[src/rtl/reduce_gate_acc_if.sv]
// reduce_gate_acc_if: beat input / frame result handshake bundle for reduce_gate_acc.
// REDUCE_GATE_ONESCNT_EN adds the ones_cnt result field.
interface reduce_gate_acc_if #(
    parameter int WIDTH = 3,
    parameter int CNT_W = 8
);
    logic             in_valid;
    logic             in_ready;
    logic [WIDTH-1:0] in_data;
    logic             in_last;
    logic [2:0]       mode;
    logic             out_valid;
    logic             out_ready;
    logic             out_data;
    logic [CNT_W-1:0] out_beats;
`ifdef REDUCE_GATE_ONESCNT_EN
    logic [CNT_W+6:0] ones_cnt;
    modport slave (input in_valid, in_data, in_last, mode, out_ready,
                   output in_ready, out_valid, out_data, out_beats, ones_cnt);
    modport master (output in_valid, in_data, in_last, mode, out_ready,
                    input in_ready, out_valid, out_data, out_beats, ones_cnt);
`else
    modport slave (input in_valid, in_data, in_last, mode, out_ready,
                   output in_ready, out_valid, out_data, out_beats);
    modport master (output in_valid, in_data, in_last, mode, out_ready,
                    input in_ready, out_valid, out_data, out_beats);
`endif
endinterface

[src/rtl/reduce_gate_acc.sv]
// reduce_gate_acc: folds multi-beat frames into one wide AND/OR/XOR (optionally inverted) gate.
// REDUCE_GATE_ONESCNT_EN adds a saturating per-frame count of 1 bits.
module reduce_gate_acc #(
    parameter int WIDTH = 3,
    parameter int CNT_W = 8
) (
    input logic              clk,
    input logic              rst_n,
    reduce_gate_acc_if.slave bus
);
    typedef enum logic [1:0] {IDLE, ACC, HOLD} state_t;
    state_t           state_q, state_d;
    logic [2:0]       mode_q, mode_d, sel_mode;
    logic             acc_q, acc_d;
    logic [CNT_W-1:0] cnt_q, cnt_d;
    logic             accept, first, op_and, op_or, beat_red, folded;
    assign accept   = bus.in_valid && bus.in_ready;
    assign first    = state_q == IDLE;
    // the first beat uses the live mode, later beats the latched one
    assign sel_mode = first ? bus.mode : mode_q;
    assign op_and   = sel_mode == 3'd0 || sel_mode == 3'd3;
    assign op_or    = sel_mode == 3'd1 || sel_mode == 3'd4;
    assign beat_red = op_and ? &bus.in_data : op_or ? |bus.in_data : ^bus.in_data;
    assign folded   = op_and ? acc_q & beat_red : op_or ? acc_q | beat_red : acc_q ^ beat_red;
    always_ff @(posedge clk or negedge rst_n) begin
        if (!rst_n) state_q <= IDLE;
        else        state_q <= state_d;
    end
    always_comb begin
        state_d = state_q;
        case (state_q)
            IDLE:    state_d = accept ? (bus.in_last ? HOLD : ACC) : IDLE;
            ACC:     state_d = accept && bus.in_last ? HOLD : ACC;
            HOLD:    state_d = bus.out_ready ? IDLE : HOLD;
            default: state_d = IDLE;
        endcase
    end
    always_comb begin
        bus.in_ready  = state_q != HOLD;
        bus.out_valid = state_q == HOLD;
        bus.out_data  = acc_q ^ (mode_q >= 3'd3);
        bus.out_beats = cnt_q;
    end
    always_comb begin
        mode_d = accept && first ? bus.mode : mode_q;
        acc_d  = accept ? (first ? beat_red : folded) : acc_q;
        cnt_d  = accept ? (first ? CNT_W'(1) : (&cnt_q ? cnt_q : cnt_q + CNT_W'(1))) : cnt_q;
    end
    always_ff @(posedge clk or negedge rst_n) begin
        if (!rst_n) begin
            mode_q <= '0;
            acc_q  <= 1'b0;
            cnt_q  <= '0;
        end else begin
            mode_q <= mode_d;
            acc_q  <= acc_d;
            cnt_q  <= cnt_d;
        end
    end
`ifdef REDUCE_GATE_ONESCNT_EN
    logic [CNT_W+6:0] ones_q, ones_d, pc;
    logic [CNT_W+7:0] ones_sum;
    always_comb begin
        pc = '0;
        for (int i = 0; i < WIDTH; i++) pc = pc + {{(CNT_W+6){1'b0}}, bus.in_data[i]};
        ones_sum = {1'b0, first ? {(CNT_W+7){1'b0}} : ones_q} + {1'b0, pc};
        ones_d   = accept ? (ones_sum[CNT_W+7] ? {(CNT_W+7){1'b1}} : ones_sum[CNT_W+6:0]) : ones_q;
    end
    always_ff @(posedge clk or negedge rst_n) begin
        if (!rst_n) ones_q <= '0;
        else        ones_q <= ones_d;
    end
    assign bus.ones_cnt = ones_q;
`endif
endmodule
[src/flat_wrapper.sv]
// flat-port wrapper written by rule: the top's interface ports become plain ports
module reduce_gate_acc_flat 
#(
    parameter int WIDTH = 3,
    parameter int CNT_W = 8
)
  (clk, rst_n, bus_in_valid, bus_in_data, bus_in_last, bus_mode, bus_out_ready, bus_in_ready, bus_out_valid, bus_out_data, bus_out_beats);
  reduce_gate_acc_if #(.WIDTH(WIDTH), .CNT_W(CNT_W)) bus_i ();
  input logic clk;
  input logic rst_n;
  input wire logic [$bits(bus_i.in_valid)-1:0] bus_in_valid;
  input wire logic [$bits(bus_i.in_data)-1:0] bus_in_data;
  input wire logic [$bits(bus_i.in_last)-1:0] bus_in_last;
  input wire logic [$bits(bus_i.mode)-1:0] bus_mode;
  input wire logic [$bits(bus_i.out_ready)-1:0] bus_out_ready;
  output wire logic [$bits(bus_i.in_ready)-1:0] bus_in_ready;
  output wire logic [$bits(bus_i.out_valid)-1:0] bus_out_valid;
  output wire logic [$bits(bus_i.out_data)-1:0] bus_out_data;
  output wire logic [$bits(bus_i.out_beats)-1:0] bus_out_beats;
  assign bus_i.in_valid = bus_in_valid;
  assign bus_i.in_data = bus_in_data;
  assign bus_i.in_last = bus_in_last;
  assign bus_i.mode = bus_mode;
  assign bus_i.out_ready = bus_out_ready;
  assign bus_in_ready = bus_i.in_ready;
  assign bus_out_valid = bus_i.out_valid;
  assign bus_out_data = bus_i.out_data;
  assign bus_out_beats = bus_i.out_beats;
  reduce_gate_acc #(.WIDTH(WIDTH), .CNT_W(CNT_W)) u_core (.clk(clk), .rst_n(rst_n), .bus(bus_i));
endmodule
[config.mk]
export PLATFORM = ihp-sg13g2
export DESIGN_NAME = reduce_gate_acc_flat
export DESIGN_NICKNAME = d
export VERILOG_FILES = /design/src/rtl/reduce_gate_acc_if.sv /design/src/rtl/reduce_gate_acc.sv /design/src/flat_wrapper.sv
export SDC_FILE = /design/constraint.sdc
export NUM_CORES = 1
export LEC_CHECK = 0
export BUFFER_PORTS_ARGS = -buffer_cell sg13g2_buf_2
export CAP_MARGIN = 40
export CORE_AREA = 30 30 93 96
export DETAILED_ROUTE_END_ITERATION = 10
export DIE_AREA = 0 0 123 126
export HOLD_SLACK_MARGIN = 0.15
export MAX_ROUTING_LAYER = Metal4
export SYNTH_ARGS = -nofsm -noshare
export SYNTH_HDL_FRONTEND = slang
export SYNTH_SLANG_ARGS = --single-unit
[constraint.sdc]
create_clock -name clk -period 1.32 [get_ports clk]
set_input_delay 0.132 -clock clk [delete_from_list [all_inputs] [get_ports clk]]
set_output_delay 0.132 -clock clk [all_outputs]
set_load 0.02 [all_outputs]
==> reports/qor.yml, run 1 <==
outcome: "finished clean"
post_cts_resized: 0
htreeDepth: 1
highest_layer: "Metal4"
fin_setup_tns_ps: 0
clockBufferDepth: 2
grt.overflow.total: 0
taps: 0
antenna_cells: 0
combPwrFrac_pct: 24.5
p_int_w: 0.000813
ant_nets: 0
wl_metal3_um: 1550
syn-cell-area_mm2: 0.00161
cp_data_arrival_time_ps: 1160
yosys-top-cells-count: "dfrbpq_1, nand2_1, o21ai_1"
clock-sinks: 14
port_buffers: 21
gp_congestion: 0.610
max_freq_mhz: 907
switching_share_pct: 25.5
fin_crit_ps: 1100
route.metal4.wl_um: 12
dieArea_mm2: 0.0155
syn_avg_cell_area_um2: 14.9
grt_pass1_wl_um: 5270
drc: 0
required_ps: 1370
vias: 813
cp_max_fo: 5
worstMarginPinSlew_ps: 248
clock_latency_ps: 170
synth_area_leaders: "dfrbpq_1, o21ai_1, nand2_1"
yosysMostFrequentCell: "dfrbpq_1"
finalPower_w: 0.00109
drt_iter0_drc: 38
cts_root_buf: "buf_2"
setup_viol: 0
layout.nets: 148
slew_headroom_pct: 90.1
fp-row-count: 17
cts_setup_buffers: 0
tritoncts: "done"
grt_pass1_vias: 856
cp-end-kind: "flip-flop"
powerDensity_mw_per_mm2: 585
seq_area_frac_synth_pct: 42.6
synth_nets: 119
vdd_drop_max_mv: 6.08
fanout_violations: 0
crit_type: "flip-flop to flip-flop"
max_cap_viol_count: 0
firstDrtPassIters: 4
drive_gt1_share_pct: 23.0
rsz0062_at_grt: "no"
fp.dieW_um: 123
p_switching_w: 0.000279
cts_hold_buf: 2
ios: 22
final_core_util_pct: 46.6
grt_use_total_pct: 4.15
core_area_mm2: 0.00401
antenna_found_initial: 0
syn_to_final_growth_pct: 16.0
synthDistinctLibCells: 24
initial_core_util_pct: 40.1
yosysTopAreaCell: "dfrbpq_1"
grt_max_degree: 9
seqPwrFrac_pct: 63.5
wl_per_cell_um: 24.7
final_max_slew_viol_count: 0
synth_cells: 108
synth_flop_cell: "dfrbpq_1"
yosys.area.top_type_share_pct: 42.6
ys_seq_elements: 14
layout_setup_ws_ps: 217
dp_slack_ps: 238
fin_crit_sh_pct: 83.6
metal2_length_um: 1770
cts.clk_slew.worst_paths_ps: 80
hold_viol_final: 0
clkPwrFrac_pct: 12.0
dieHeight_um: 126
start_kind: "flip-flop"
hpwl_um: 2760
clock_skew_ps: 5.23
power_leakage_nw: 141
fill_cells: 251
cts_made_buffers: 3
synth_warnings: 1
hp-class: "input port to flip-flop"
vias_per_cell: 6.02
wl_um: 3330
==> state kept, by name, indices dropped and copies added (netlist names) <==
signal / flops
u_core.bus.out_beats: 8
u_core.mode_q: 3
u_core.state_q: 2
u_core.acc_q: 1
==> cell usage in the layout (no fill, tap or decap), drive strengths merged <==
cell type / count
a21o: 2
a21oi: 9
a221oi: 2
a22oi: 5
and2: 6
and3: 2
and4: 2
buf: 27
dfrbpq: 14
dlygate4sd3: 2
inv: 7
mux2: 4
nand2: 12
nand2b: 7
nand3: 4
nand3b: 1
nor2: 7
nor2b: 5
nor3: 2
o21ai: 10
xnor2: 5
==> power groups by stage <==
stage	clock [W]	sequential, W	combinational, W
floorplan	0	0.000700	0.000176
global placement	0	0.000706	0.000261
detailed placement	0	0.000707	0.000266
CTS	0.000134	0.000694	0.000273
global route	0.000146	0.000701	0.000297
finish	0.000130	0.000693	0.000268
==> through the flow <==
stage / hold slack [ps] / std cells / instance area, µm²
finish: 164 / 135 / 1870
global route: 158 / 135 / 1870
CTS: 164 / 135 / 1870
detailed placement: 287 / 130 / 1810
global placement: 276 / 130 / 1810
floorplan: 214 / 108 / 1610
==> cell type report <==
cell class | instances | area (µm²) | share of cell area (%)
Sequential cell | 14 | 686 | 36.7
Timing Repair Buffer | 26 | 247 | 13.2
Clock buffer | 3 | 27.2 | 1.46
Multi-Input combinational cell | 85 | 869 | 46.6
Inverter | 7 | 38.1 | 2.04
==> layer usage <==
metal | GRT usage (%) | up-vias
Metal4 | 0 | 0
Metal3 | 4.91 | 6
Metal1 | - | 441
Metal2 | 7.29 | 366
Metal5 | - | -
==> cells by family after synthesis <==
family	after synthesis	synth area share [%]
AOI/OAI and AO/OA	28	17.8
xor gates and xnor gates	5	4.51
buffers and inverters	9	3.38
DFF	14	42.6
muxes	4	4.74
and+or+nand+nor	48	26.9
==> critical path, stage by stage (launching register included) <==
cell,delay (ps)
dfrbpq_1,250
and4_2,240
and4_2,230
a21oi_2,90
and2_1,100
nor3_2,80
==> path summary, 6_finish.rpt <==
| path | from | to | slack (ps) | cells after the start |
|---|---|---|---|---|
| worst max-delay path | u_core.bus.out_beats[2] | u_core.bus.out_beats[3] | 220 | 5 |
| worst min-delay path | bus_mode[0] | u_core.mode_q[0] | 160 | 2 |
| worst max register to register | u_core.bus.out_beats[2] | u_core.bus.out_beats[3] | 220 | 5 |
| worst min register to register | u_core.bus.out_beats[5] | u_core.bus.out_beats[5] | 330 | 2 |
| max in group asynchronous | rst_n | u_core.mode_q[0] | 810 | 2 |
| min in group asynchronous | rst_n | u_core.bus.out_beats[5] | 190 | 1 |
No activity file was read; power rests on OpenSTA's default activity.
==> run 2, diff against run 1 <==
--- a/config.mk
+++ b/config.mk
@@ -5,6 +5,7 @@
 export SDC_FILE = /design/constraint.sdc
 export NUM_CORES = 1
 export LEC_CHECK = 0
+export ABC_AREA = 1
 export BUFFER_PORTS_ARGS = -buffer_cell sg13g2_buf_2
 export CAP_MARGIN = 40
 export CORE_AREA = 30 30 93 96
@@ -12,6 +13,7 @@
 export DIE_AREA = 0 0 123 126
 export HOLD_SLACK_MARGIN = 0.15
 export MAX_ROUTING_LAYER = Metal4
+export PLACE_DENSITY = 0.66
 export SYNTH_ARGS = -nofsm -noshare
 export SYNTH_HDL_FRONTEND = slang
 export SYNTH_SLANG_ARGS = --single-unit
==> constraint.sdc (replaced) <==
create_clock -name clk -period 1.1 [get_ports clk]
set_input_delay 0.11 -clock clk [delete_from_list [all_inputs] [get_ports clk]]
set_output_delay 0.11 -clock clk [all_outputs]
set_load 0.02 [all_outputs]
==> reports/qor.yml, run 2 <==
final_max_slew_viol_count: 0
max_cap_viol_count: 0
vias: 987
yosysMostFrequentCell: "nand2_1"
clock_skew_ps: 0.226
setup_viol: 0
synth_comb_area_leader: "simple AND/OR/NAND/NOR gates"
required_ps: 1170
drt_iter0_drc: 28
crit_type: "input port to flip-flop"
wl_um: 3800
layout_setup_ws_ps: 7.81
yosysTopAreaCell: "dfrbpq_1"
port_buffers: 21
drc: 0
synth_nets: 144
drive_gt1_share_pct: 34.8
grt_max_degree: 9
synth_cells: 133
vias_per_cell: 5.36
dp.cells: 164
metal2_usage_pct: 8.84
fin_crit_sh_pct: 99.3
htreeDepth: 1
grt_pass1_wl_um: 5800
vdd_drop_max_mv: 22.3
synth_flop_cell: "dfrbpq_1"
cp_data_arrival_time_ps: 1160
fin_area_mm2: 0.00228
layout.nets: 197
crit_family: "simple AND/OR/NAND/NOR gates"
final_core_util_pct: 56.8
fill_cells: 236
grt_use_metal3_pct: 4.73
ys_seq_elements: 14
r2r_setup_slack_ps: 30
powerDensity_mw_per_mm2: 1050
wl_per_cell_um: 20.6
hold_viol_final: 0
dieArea_mm2: 0.0155
yosys.area.top_type_share_pct: 40.0
synthSimpleGateAreaFrac_pct: 37.6
placed_cell_area_mm2: 0.00198
power_leakage_nw: 120
initial_core_util_pct: 42.7
seq_area_frac_synth_pct: 40.0
cts_made_buffers: 3
synth_area_leaders: "dfrbpq_1, nand2_1, nor2_1"
fp-row-count: 17
start_kind: "input port"
worstMarginPinSlew_ps: 271
cts_root_buf: "buf_2"
final_cells: 184
slowest_stage: "dlygate4sd3_1"
outcome: "finished clean"
syn-cell-area_mm2: 0.00171
fin_crit_ps: 1090
cp_common_cell: "nand2_1"
cts.clk_slew.worst_paths_ps: 80
dp_slack_ps: 17.5
cp_max_fo: 3
core_area_mm2: 0.00401
grt_use_total_pct: 4.54
ant_nets: 0
crit_chain: "dlygate4sd3_1 -> buf_2 -> nor3_2 -> nor2_2 -> nand2_1 -> nand2_1 -> nor3_2 -> nor2_1 -> nor2_1 -> nand2_1 -> nand2_1"
hp-class: "input port to async pin"
tritoncts: "done"
ios: 22
grt.overflow.total: 0
dieHeight_um: 126
rsz0062_at_grt: "yes"
slowest_delay_ps: 370
taps: 0
grt_pass1_vias: 966
firstDrtPassIters: 4
final_cell_mix: "buf_2, inv_1, buf_1, nand2_1"
synthMuxAreaShare_pct: 0
gp_congestion: 0.641
clockBufferDepth: 2
slew_headroom_pct: 89.2
yosys-top-cells-count: "nand2_1, inv_1, nor2_1"
hpwl_um: 2820
antenna_found_initial: 0
clock_latency_ps: 170
fanout_violations: 0
path_buf_inv: 2
top_usage_layer: "Metal2"
grt_use_metal4_pct: 0
largest_register_ffs: 8
synthXorXnorAreaFrac_pct: 2.54
synth_warnings: 1
syn_avg_cell_area_um2: 12.9
cp-end-kind: "flip-flop"
max_freq_mhz: 916
synthDistinctLibCells: 21
syn_to_final_growth_pct: 32.9
layout_commonest_cell: "buf_2"
antenna_cells: 0
fp.dieW_um: 123
synth_compound_area_share_pct: 11.8
clock-sinks: 14
[run 2: logic make-up (layout without fill, tap and decap cells)]
logic type	Yosys count	count (layout)
compound gates	21	21
xor+xnor	3	3
buf+inv	21	72
flops	14	14
simple gates	74	74
[run 2: stage by stage]
stage / TNS, ps / hold WS [ps] / power (W)
floorplan: 0 / 207 / 0.00169
global placement: 0 / 298 / 0.00199
detailed placement: 0 / 299 / 0.00202
CTS: 0 / 168 / 0.00224
global route: -164 / 152 / 0.00257
finish: 0 / 173 / 0.00239
[run 2: cell type report]
class | count | area, µm² | area share, %
flip-flops and latches | 14 | 695 | 30.5
repair buffers | 49 | 494 | 21.7
inverters | 20 | 116 | 5.10
multi-input cells | 98 | 945 | 41.5
clock buffers | 3 | 27.2 | 1.20
[run 2: where the power goes]
group / internal (W) / switching [W]
Clock: 0.0000551 / 0.000102
Combinational: 0.000556 / 0.000687
Sequential: 0.000912 / 0.0000833
Total: 0.00152 / 0.000872
[run 2: what timing repair did]
| item | CTS | global route |
|---|---|---|
| hold buffers | 7 | 0 |
| endpoints found under the setup margin | 3 | 9 |
| cloned | 0 | 0 |
| gates resized for setup | 2 | 20 |
| hold endpoints to repair | 5 | 0 |
| pin swaps | 2 | 9 |
| setup buffers | 3 | 8 |
[run 2: path summary, 6_finish.rpt]
kind,start,to,depth (start not counted)
worst max-delay path,bus_mode[0],u_core.acc_q,11
worst min-delay path,rst_n,u_core.bus.out_beats[0],1
worst max register to register,u_core.bus.out_beats[2],u_core.bus.out_beats[5],10
worst min register to register,u_core.bus.out_beats[7],u_core.bus.out_beats[7],2
max in group asynchronous,rst_n,u_core.acc_q,2
min in group clk,u_core.bus.out_beats[7],u_core.bus.out_beats[7],2
[run 2: per-layer routing]
layer / share of wire (%) / wire length, µm / vias to the layer above
Metal1: - / - / 530
Metal2: 59 / 2250 / 441
Metal3: 39 / 1500 / 16
Metal4: 1.3 / 51 / 0
Metal5: 0 / 0 / -
==> run 3, diff against run 2 <==
--- a/config.mk
+++ b/config.mk
@@ -14,6 +14,7 @@
 export HOLD_SLACK_MARGIN = 0.15
 export MAX_ROUTING_LAYER = Metal4
 export PLACE_DENSITY = 0.66
+export SETUP_SLACK_MARGIN = 0.05
 export SYNTH_ARGS = -nofsm -noshare
 export SYNTH_HDL_FRONTEND = slang
 export SYNTH_SLANG_ARGS = --single-unit
==> reports/qor.yml, run 3 (same netlist as run 2, synthesis figures left out) <==
outcome: "finished clean"
worstMarginPinSlew_ps: 166
antenna_cells: 0
fp.dieW_um: 123
ios: 22
max_freq_mhz: 912
initial_core_util_pct: 42.7
cp_data_arrival_time_ps: 1160
slew_headroom_pct: 93.4
final_max_slew_viol_count: 0
antenna_found_initial: 0
vias: 973
tritoncts: "done"
grt_max_degree: 9
cp-end-kind: "flip-flop"
clock_skew_ps: 9.57
cp_common_cell: "buf_1"
grt_use_total_pct: 4.67
placed_cell_area_mm2: 0.00199
cts_root_buf: "buf_2"
drt_iter0_drc: 44
r2r_setup_slack_ps: 3
core_area_mm2: 0.00401
cts_made_buffers: 3
fin_area_mm2: 0.00234
rsz0062_at_grt: "yes"
clock-sinks: 14
final_cell_mix: "buf_2, buf_1, inv_1, nand2_1, nand2_2"
fin_crit_sh_pct: 99.7
vdd_drop_max_mv: 11.6
layout.nets: 205
start_kind: "flip-flop"
fanout_violations: 0
power_leakage_nw: 115
grt_pass1_vias: 1022
whs_ps: 168
drc: 0
ant_nets: 0
wl_um: 3740
r2r-end: "u_core.bus.out_beats[3]"
fin_setup_tns_ps: 0
grt_pass1_wl_um: 5980
clockBufferDepth: 2
slowest_delay_ps: 220
syn_to_final_growth_pct: 36.3
fp-row-count: 17
setup_viol: 0
cts.clk_slew.worst_paths_ps: 80
rr_worst_depth: 9
max_cap_viol_count: 0
hp-class: "input port to async pin"
fin_crit_ps: 1100
grt.overflow.total: 0
slowest_stage: "dfrbpq_2"
hold_viol_final: 0
path_buf_inv: 5
powerDensity_mw_per_mm2: 995
cp_max_fo: 3
clock_latency_ps: 180
required_ps: 1160
htreeDepth: 1
port_buffers: 21
dieHeight_um: 126
gp_congestion: 0.655
crit_chain: "nor2b_2 -> buf_1 -> buf_1 -> buf_1 -> buf_1 -> buf_1 -> nor2b_1 -> o21ai_1 -> o21ai_1"
firstDrtPassIters: 4
largest_register_ffs: 8
hpwl_um: 2780
wl_per_cell_um: 19.4
taps: 0
drive_gt1_share_pct: 33.2
crit_family: "buffers and inverters"
dieArea_mm2: 0.0155
layout_commonest_cell: "buf_2"
r2r-start: "u_core.bus.out_beats[2]"
vias_per_cell: 5.04
crit_type: "flip-flop to flip-flop"
## run 3: worst max-delay path by stage
stage | start | cells past startpoint | slack [ps] | to
floorplan | u_core.bus.out_beats[1] | 11 | 60 | u_core.bus.out_beats[3]
global placement | u_core.bus.out_beats[1] | 11 | 20 | u_core.bus.out_beats[6]
detailed placement | u_core.bus.out_beats[1] | 11 | -30 | u_core.bus.out_beats[6]
CTS | u_core.bus.out_beats[0] | 11 | 50 | u_core.bus.out_beats[1]
global route | u_core.bus.out_beats[0] | 11 | -100 | u_core.bus.out_beats[6]
finish | u_core.bus.out_beats[2] | 9 | 3 | u_core.bus.out_beats[3]
## run 3: power by group
part	switching, W	internal, W
clock network	0.000103	0.0000651
registers	0.0000874	0.000912
logic	0.000641	0.000516
total	0.000831	0.00149
## run 3: through the flow
step | util (%) | std cells | total power (W) | setup slack [ps]
6_report | 58.2 | 193 | 0.00232 | 2.94
5_1_grt | 58.2 | 193 | 0.00250 | -100
4_1_cts | 56.4 | 192 | 0.00227 | 45.4
3_5_place_dp | 49.6 | 165 | 0.00203 | -26.8
3_3_place_gp | 49.6 | 165 | 0.00200 | 17.8
2_1_floorplan | - | 133 | 0.00170 | 62.3
## run 3: layout make-up
type | count | area [µm²]
Clock buffer | 4 | 34.5
Fill cell | 240 | 1670
Multi-Input combinational cell | 98 | 936
Inverter | 20 | 114
Timing Repair Buffer | 57 | 555
Sequential cell | 14 | 695
## run 3: repair_timing
action	CTS	global route
setup buffers	16	5
setup endpoints to repair	8	10
pin swaps	2	7
endpoints found under the hold margin	5	0
hold buffers	7	0
gates resized for setup	4	14
## run 3: layer usage
layer | up-vias | wire, µm | global-route usage, % | part of all wire [%]
Metal3 | 16 | 1620 | 5.36 | 43
Metal5 | - | 0 | - | 0
Metal4 | 0 | 65 | 0 | 1.7
Metal2 | 410 | 2060 | 8.43 | 55
Metal1 | 547 | - | - | -
## run 3: worst reg2reg max path: cells and delay by family (launching register included)
kind,cells,stage delay (ps)
DFF,1,220
buffers and inverters,5,370
and+or+nand+nor,2,230
AOI/OAI and AO/OA,2,160
